===== src/rtl/agc_envelope_monitor.sv =====
// rtl/agc_envelope_monitor.sv - peak envelope tracker (attack/hold/decay) with windowed peak, clip count and overload
module agc_envelope_monitor #(
   parameter int WIDTH       = 8,
   parameter int HOLD_CYCLES = 16,
   parameter int DECAY_SHIFT = 4,
   parameter int WINDOW      = 256,
   parameter int CLIP_LEVEL  = 127,
   parameter int CLIP_ALARM  = 4
) (
   input  logic                    clk,
   input  logic                    reset,
   input  logic                    clk_enable,
   input  logic signed [WIDTH-1:0] In1,
   output logic                    ce_out,
   output logic [WIDTH-1:0]        envelope,
   output logic [WIDTH-1:0]        peak_win,
   output logic [7:0]              clip_count,
   output logic                    win_valid,
   output logic                    overload
);

   localparam int CW = (WINDOW > 1) ? $clog2(WINDOW) : 1;
   localparam int HW = $clog2(HOLD_CYCLES + 1);
   localparam logic [WIDTH-1:0] MAG_MAX  = {1'b0, {(WIDTH-1){1'b1}}};
   localparam logic [WIDTH-1:0] MOST_NEG = {1'b1, {(WIDTH-1){1'b0}}};
   localparam logic [CW-1:0]    CNT_LAST = CW'(WINDOW - 1);

   typedef enum logic [1:0] {S_ATTACK, S_HOLD, S_DECAY} state_t;

   state_t           r_state, w_state_nx;
   logic [WIDTH-1:0] r_env, w_env_nx;
   logic [HW-1:0]    r_hold, w_hold_nx;
   logic [CW-1:0]    r_cnt;
   logic [WIDTH-1:0] r_run_max;
   logic [7:0]       r_run_clips;
   logic             r_ce_out;
   logic [WIDTH-1:0] r_peak_win;
   logic [7:0]       r_clip_count;
   logic             r_win_valid;
   logic             r_overload;

   logic [WIDTH-1:0] w_mag, w_step, w_dec, w_dec_env, w_max_now;
   logic             w_clip_now, w_last;
   logic [8:0]       w_clips_sum;
   logic [7:0]       w_clips_sat;

   // -128 has no positive counterpart, so it saturates to the largest magnitude
   always_comb begin
      w_mag = In1;
      if ($unsigned(In1) == MOST_NEG)
         w_mag = MAG_MAX;
      else if (In1[WIDTH-1])
         w_mag = -In1;
   end

   always_comb begin
      w_step = r_env >> DECAY_SHIFT;
      if (w_step == '0)
         w_step = WIDTH'(1);
      w_dec     = r_env - w_step;
      w_dec_env = (w_dec > w_mag) ? w_dec : w_mag;
   end

   always_comb begin
      w_state_nx = r_state;
      w_env_nx   = r_env;
      w_hold_nx  = r_hold;
      if (clk_enable) begin
         if (w_mag == '0 && r_env == '0) begin
            w_state_nx = S_DECAY;
         end else if (w_mag >= r_env) begin
            w_env_nx   = w_mag;
            w_hold_nx  = HW'(HOLD_CYCLES - 1);
            w_state_nx = S_ATTACK;
         end else if (r_state != S_DECAY) begin
            if (r_hold != '0) begin
               w_hold_nx  = r_hold - HW'(1);
               w_state_nx = S_HOLD;
            end else begin
               w_state_nx = S_DECAY;
            end
         end else begin
            w_env_nx = w_dec_env;
         end
      end
   end

   always_comb begin
      w_clip_now  = (w_mag >= WIDTH'(CLIP_LEVEL));
      w_clips_sum = {1'b0, r_run_clips} + 9'(w_clip_now);
      w_clips_sat = w_clips_sum[8] ? 8'hFF : w_clips_sum[7:0];
      w_max_now   = (w_mag > r_run_max) ? w_mag : r_run_max;
      w_last      = (r_cnt == CNT_LAST);
   end

   always_ff @(posedge clk) begin
      if (reset) begin
         r_state      <= S_DECAY;
         r_env        <= '0;
         r_hold       <= '0;
         r_cnt        <= '0;
         r_run_max    <= '0;
         r_run_clips  <= '0;
         r_ce_out     <= 1'b0;
         r_peak_win   <= '0;
         r_clip_count <= '0;
         r_win_valid  <= 1'b0;
         r_overload   <= 1'b0;
      end else begin
         r_state     <= w_state_nx;
         r_env       <= w_env_nx;
         r_hold      <= w_hold_nx;
         r_ce_out    <= clk_enable;
         r_win_valid <= 1'b0;
         if (clk_enable) begin
            r_cnt <= w_last ? '0 : r_cnt + CW'(1);
            // the closing sample belongs to the window it closes
            if (w_last) begin
               r_peak_win   <= w_max_now;
               r_clip_count <= w_clips_sat;
               r_overload   <= (w_clips_sat >= 8'(CLIP_ALARM));
               r_win_valid  <= 1'b1;
               r_run_max    <= '0;
               r_run_clips  <= '0;
            end else begin
               r_run_max    <= w_max_now;
               r_run_clips  <= w_clips_sat;
            end
         end
      end
   end

   assign ce_out     = r_ce_out;
   assign envelope   = r_env;
   assign peak_win   = r_peak_win;
   assign clip_count = r_clip_count;
   assign win_valid  = r_win_valid;
   assign overload   = r_overload;

endmodule


===== config.mk =====
export PLATFORM = asap7
export DESIGN_NAME = agc_envelope_monitor
export DESIGN_NICKNAME = d
export VERILOG_FILES = /design/src/rtl/agc_envelope_monitor.sv
export SDC_FILE = /design/constraint.sdc
export NUM_CORES = 1
export LEC_CHECK = 0
export ABC_AREA = 1
export BUFFER_PORTS_ARGS = -buffer_cell BUFx2_ASAP7_75t_R
export CORE_ASPECT_RATIO = 0.6
export CORE_MARGIN = 0.5
export CORE_UTILIZATION = 50
export CORNER = TC
export DETAILED_ROUTE_END_ITERATION = 8
export PLACE_DENSITY = 0.81
export SYNTH_ARGS = -nofsm -noshare
export SYNTH_HDL_FRONTEND = slang
export SYNTH_SLANG_ARGS = --single-unit

===== constraint.sdc =====
# times in ps, capacitances in fF
create_clock -name clk -period 510 [get_ports clk]
set_input_delay 0 -clock clk [delete_from_list [all_inputs] [get_ports clk]]
set_output_delay 0 -clock clk [all_outputs]
set_load 0.5 [all_outputs]

==> results.json, run 1 <==
{
  "cts_setup_buffers": 0,
  "grt_pass1_wl_mm": 2.13,
  "syn_nets": 581,
  "start_util_pct": 50.8,
  "synthDistinctLibCells": 40,
  "clockRootBuffer": "BUFx4",
  "cp-start-kind": "flip-flop",
  "wl_m4_um": 132,
  "dieArea_sq_um": 160,
  "fin_worst_skew_ps": 4.60,
  "yosys.area.top_type": "DFFHQNx1",
  "numCtsBuffers": 9,
  "row_count": 33,
  "dpl.hpwl_mm": 1.03,
  "fin_cells": 684,
  "drc": 0,
  "cts_max_level": 3,
  "drv_slew": 0,
  "hold_viol": 0,
  "overflow": 0,
  "wire_per_inst_um": 1.87,
  "drv_cap": 0,
  "clk_path_buf_depth": 2,
  "regArea_sq_um": 16.9,
  "cp_cell_sequence": "NAND3x1 > AOI21x1 > FAx1 > NAND2x1 > AND4x1 > NAND2x1 > NOR2x1 > INVx1 > OAI21x1 > NOR2x2 > NAND2x1 > AOI21x1",
  "place_inst": 662,
  "worst-path-buf-inv": 1,
  "multi_input_area_sq_um": 44.5,
  "critPathMaxFanout": 7,
  "rsz0062_at_grt": "no",
  "crit_family": "simple AND/OR/NAND/NOR gates",
  "rrSetupSlack_ps": 50,
  "cp-end-kind": "flip-flop",
  "synthTopCellsByArea": "DFFHQNx1 25%, OAI21x1 11%, AOI21x1 11%, NAND2x1 10%, NOR2x1 7.4%",
  "cts.clk_slew.worst_paths_ps": 24,
  "cp.arrival_ps": 519,
  "final_nets": 625,
  "insertion_delay_ps": 64,
  "min_period_over_period_pct": 90.2,
  "core-area_sq_um": 133,
  "num_antenna_cells": 0,
  "setup_viol": 0,
  "gp_congestion": 0.624,
  "io_pins": 38,
  "port_buffers": 37,
  "drt_iter0_markers": 67,
  "synth_top_area_share_pct": 25.1,
  "layout_common_cells": "79 x INVx1, 79 x NAND2x1, 66 x OAI21x1",
  "cts_tree": "done",
  "drt-m2-wl_um": 559,
  "finalSetupTns_ps": 0,
  "synth_area_sq_um": 67.4,
  "synth_cells": 569,
  "die_w_um": 16.0,
  "power_leakage_nw": 59.6,
  "die_y_um": 10.0,
  "ant_nets": 0,
  "power_density_nw_per_um2": 8190,
  "fillers": 687,
  "max_stage_delay_ps": 111,
  "dr.pass1.iters": 3,
  "dr_wl_m3_um": 566,
  "finalPower_mw": 0.601,
  "yosysSeqAreaShare_pct": 25.1,
  "utilization_pct": 55.3,
  "fin_crit_ps": 460,
  "ys_ff_latch": 58,
  "hp-class": "primary input to flip-flop",
  "crit_type": "flip-flop to flip-flop",
  "grt_start_max_net_pins": 28,
  "worst_slew_margin_rel_pct": 43.9,
  "finalWirelength_mm": 1.28,
  "peakVddDrop_mv": 2.35,
  "grt_pass1_vias": 4552,
  "synth_area_per_cell_sq_um": 0.119,
  "ys_warn_count": 1,
  "drive_gt1_share_pct": 25.9,
  "crit_slowest_cell": "FAx1",
  "routed_via_density": 7.07,
  "gr-usage-all-layers_pct": 10.4,
  "clock-sinks": 58,
  "status": "finished clean",
  "vias": 4839,
  "worstMarginPinSlew_ps": 180,
  "area_delta_synth_final_pct": 8.86,
  "cp.required_ps": 568,
  "cp_common_cell": "NAND2x1",
  "fmaxAchievable_ghz": 2.17,
  "timing.hold.ws_ps": 3.22
}
worst min-delay path: stages:
cell	delay (ps)
BUFx2	18
XOR2x2	25
NAND2x2	14
AOI21x1	14
AOI21x1	9
logic make-up after synthesis:
logic type / after synthesis / synth area share (%)
fa+ha+maj: 5 / 1.12
compound gates: 162 / 27.7
buf+inv: 109 / 8.99
simple gates: 205 / 29.9
xor+xnor: 30 / 7.14
flops: 58 / 25.1
final cells by class:
class | count | share of cell area, %
sequential | 58 | 23.0
tap | 66 | 2.62
clock buffer | 10 | 1.85
timing repair buffer | 50 | 5.10
inverter | 92 | 6.06
clock inverter | 6 | 0.775
multi-input combinational | 402 | 60.6
final timing paths:
check             cells past startpoint                  endpoint                     start
hold reg to reg                       1  peak_win[0]$_SDFFE_PP0P_  peak_win[0]$_SDFFE_PP0P_
setup reg to reg                     12  envelope[1]$_SDFFE_PP0P_  envelope[6]$_SDFFE_PP0P_
hold / removal                        5  envelope[2]$_SDFFE_PP0P_                    In1[2]
setup / recovery                     12  envelope[1]$_SDFFE_PP0P_  envelope[6]$_SDFFE_PP0P_
power breakdown:
group          internal [mW]  switching, mW
registers              0.150         0.0133
clock network         0.0577         0.0609
logic                  0.117          0.202
total                  0.325          0.276
state kept, by name, indices dropped and copies added (netlist names):
signal and count:
r_cnt 8, win_valid 1, r_run_max 8, r_run_clips 8, ce_out 1, clip_count 8, r_state 2, peak_win 8
envelope 8, overload 1, r_hold 5
Yosys cell counts, drive strengths merged:
cell    number
AND4         2
OR3          1
FA           1
NOR2        64
AO22         4
OR2          5
INV         92
XOR2        25
AND2        16
AND5         2
NAND2       88
OA21         7
AOI21       64
MAJ          4
AO21        15
OA211        1
AOI211       4
NAND3       10
XNOR2        5
OAI22        1
DFFHQN      58
AND3        11
OAI21       66
NOR3         5
OR4          1
BUF         17
what timing repair did:
| item | CTS | global route |
|---|---|---|
| hold buffers | 6 | 0 |
| endpoints found under the hold margin | 14 | 0 |
| setup endpoints to repair | 0 | 0 |
| resized for setup | 0 | 0 |
metrics by stage:
step | area, sq um | setup WS (ps)
2_1_floorplan | 67.4 | 114
3_3_place_gp | 71.0 | 70.3
3_5_place_dp | 71.0 | 59.3
4_1_cts | 73.4 | 56.3
5_1_grt | 73.4 | 29.4
6_report | 73.4 | 49.8
layer usage:
| layer | vias to the layer above | global-route usage [%] | share of wire (%) |
|---|---|---|---|
| M4 | 38 | 3.67 | 10 |
| M3 | 278 | 18.4 | 44 |
| M7 | - | 0 | 0 |
| M2 | 2620 | 26.4 | 44 |
| M5 | 2 | 2.12 | 1.5 |
| M6 | 0 | 0 | 0 |
| M1 | 1901 | - | - |
(Power assumes the default switching activity.)
==> run 2: changes to the inputs <==
--- a/config.mk
+++ b/config.mk
@@ -11,6 +11,7 @@
 export CORE_MARGIN = 0.5
 export CORE_UTILIZATION = 50
 export CORNER = TC
+export CTS_BUF_LIST = BUFx4_ASAP7_75t_R
 export DETAILED_ROUTE_END_ITERATION = 8
 export PLACE_DENSITY = 0.81
 export SYNTH_ARGS = -nofsm -noshare
==> run 2 against run 1 <==
Wire length increased by 0.23%. Non-clock buffer count is the same. Worst setup slack got worse by 0.60 ps. Combinational power barely moved. Register-to-register slack barely moved. Die area stayed put. Fmax fell by 0.13%. Sequential share of layout area is 0.11 points higher. Sequential cell count stayed put. Worst hold slack better by 0.34 ps. Critical endpoint unchanged. Largest power group unchanged.
==> results.json, run 2 (same netlist as run 1, synthesis figures left out) <==
{
  "cp.arrival_ps": 519,
  "status": "finished clean",
  "row_count": 33,
  "dp_slack_ps": 59.3,
  "finalPower_mw": 0.582,
  "cts_max_level": 3,
  "p_comb_share_pct": 54.9,
  "top_layer": "M5",
  "drive_gt1_share_pct": 25.9,
  "fin_cells": 684,
  "cp-end-kind": "flip-flop",
  "dr_wl_m3_um": 562,
  "cp-startpoint": "envelope[6]$_SDFFE_PP0P_",
  "hold_viol": 0,
  "pwr-share-clk_pct": 17.1,
  "drt_iter0_markers": 69,
  "die_y_um": 10.0,
  "vias": 4878,
  "worstHoldStart": "In1[3]",
  "clockRootBuffer": "BUFx4",
  "cts.clk_slew.worst_paths_ps": 24,
  "timing.hold.ws_ps": 3.55,
  "dr.pass1.iters": 2,
  "overflow": 0,
  "start_util_pct": 50.8,
  "dieArea_sq_um": 160,
  "clock-sinks": 58,
  "grt_start_max_net_pins": 28,
  "routed_via_density": 7.13,
  "grt_pass1_wl_mm": 2.12,
  "final_nets": 625,
  "num_antenna_cells": 0,
  "cp-start-kind": "flip-flop",
  "finalSetupTns_ps": 0,
  "setup_viol": 0,
  "setup_ws_ps": 49.2,
  "port_buffers": 37,
  "post_cts_resized": 0,
  "drv_cap": 0,
  "finalWirelength_mm": 1.28,
  "core-area_sq_um": 133,
  "gp_congestion": 0.624,
  "drc": 0,
  "wire_per_inst_um": 1.87,
  "clk_path_buf_depth": 2,
  "wl_m4_um": 141,
  "utilization_pct": 55.0,
  "intPower_mw": 0.306,
  "cp.required_ps": 568,
  "drv_slew": 0,
  "insertion_delay_ps": 64,
  "fmaxAchievable_ghz": 2.17,
  "pwr-share-seq_pct": 28.0,
  "rsz0062_at_grt": "no",
  "critPathMaxFanout": 7,
  "fin_crit_ps": 461,
  "power.switching_mw": 0.276,
  "swShare_pct": 47.4,
  "die_w_um": 16.0,
  "place_area_sq_um": 71.0,
  "hp-class": "primary input to flip-flop",
  "crit_type": "flip-flop to flip-flop",
  "peakVddDrop_mv": 2.25,
  "worstMarginPinSlew_ps": 181,
  "gr-usage-all-layers_pct": 10.3,
  "power_density_nw_per_um2": 7970,
  "cts_setup_buffers": 0,
  "fin_worst_skew_ps": 4.63,
  "place_inst": 662,
  "layout_common_cells": "79 x INVx1, 79 x NAND2x1, 66 x OAI21x1",
  "grt_pass1_vias": 4540,
  "numCtsBuffers": 9,
  "ant_nets": 0,
  "power_leakage_nw": 59.0,
  "cts_tree": "done",
  "drt-m2-wl_um": 558,
  "area_delta_synth_final_pct": 8.35,
  "rr_startpoint": "envelope[6]$_SDFFE_PP0P_",
  "worst_slew_margin_rel_pct": 43.4,
  "min_period_over_period_pct": 90.4,
  "io_pins": 38,
  "stdcell_area_sq_um": 73.1,
  "hold_buffers": 6,
  "dpl.hpwl_mm": 1.03
}
## run 2: final cells by class
| class | count | area [sq um] |
|---|---|---|
| Sequential cell | 58 | 16.9 |
| Fill cell | 690 | 59.7 |
| Multi-Input combinational cell | 402 | 44.5 |
| Inverter | 92 | 4.45 |
| Clock buffer | 9 | 0.919 |
| Timing Repair Buffer | 50 | 3.75 |
| Clock inverter | 7 | 0.656 |
| Tap cell | 66 | 1.92 |
## run 2: worst paths after layout
path | depth (start not counted) | to | slack [ps]
max | 12 | envelope[1]$_SDFFE_PP0P_ | 49
min | 5 | envelope[3]$_SDFFE_PP0P_ | 4
max reg2reg | 12 | envelope[1]$_SDFFE_PP0P_ | 49
min reg2reg | 1 | peak_win[0]$_SDFFE_PP0P_ | 51
## run 2: routing by layer
| layer | up-vias | global-route usage (%) |
|---|---|---|
| M1 | 1901 | - |
| M2 | 2642 | 26.2 |
| M3 | 297 | 18.2 |
| M4 | 38 | 3.82 |
| M5 | 0 | 2.04 |
| M6 | 0 | 0 |
| M7 | - | 0 |
## run 2: critical path: stages, from the launching register on
cell      delay, ps
DFFHQNx1         86
NAND3x1          38
AOI21x1          21
FAx1            110
NAND2x1          35
AND4x1           36
NAND2x1          12
NOR2x1           17
INVx1            13
OAI21x1          19
NOR2x2           28
NAND2x1          21
AOI21x1          16
## run 2: power groups by stage
stage / registers, mW / logic, mW / clock network (mW)
floorplan: 0.163 / 0.289 / 0
global placement: 0.168 / 0.311 / 0
detailed placement: 0.169 / 0.316 / 0
CTS: 0.163 / 0.317 / 0.101
global route: 0.164 / 0.333 / 0.105
finish: 0.163 / 0.320 / 0.0994
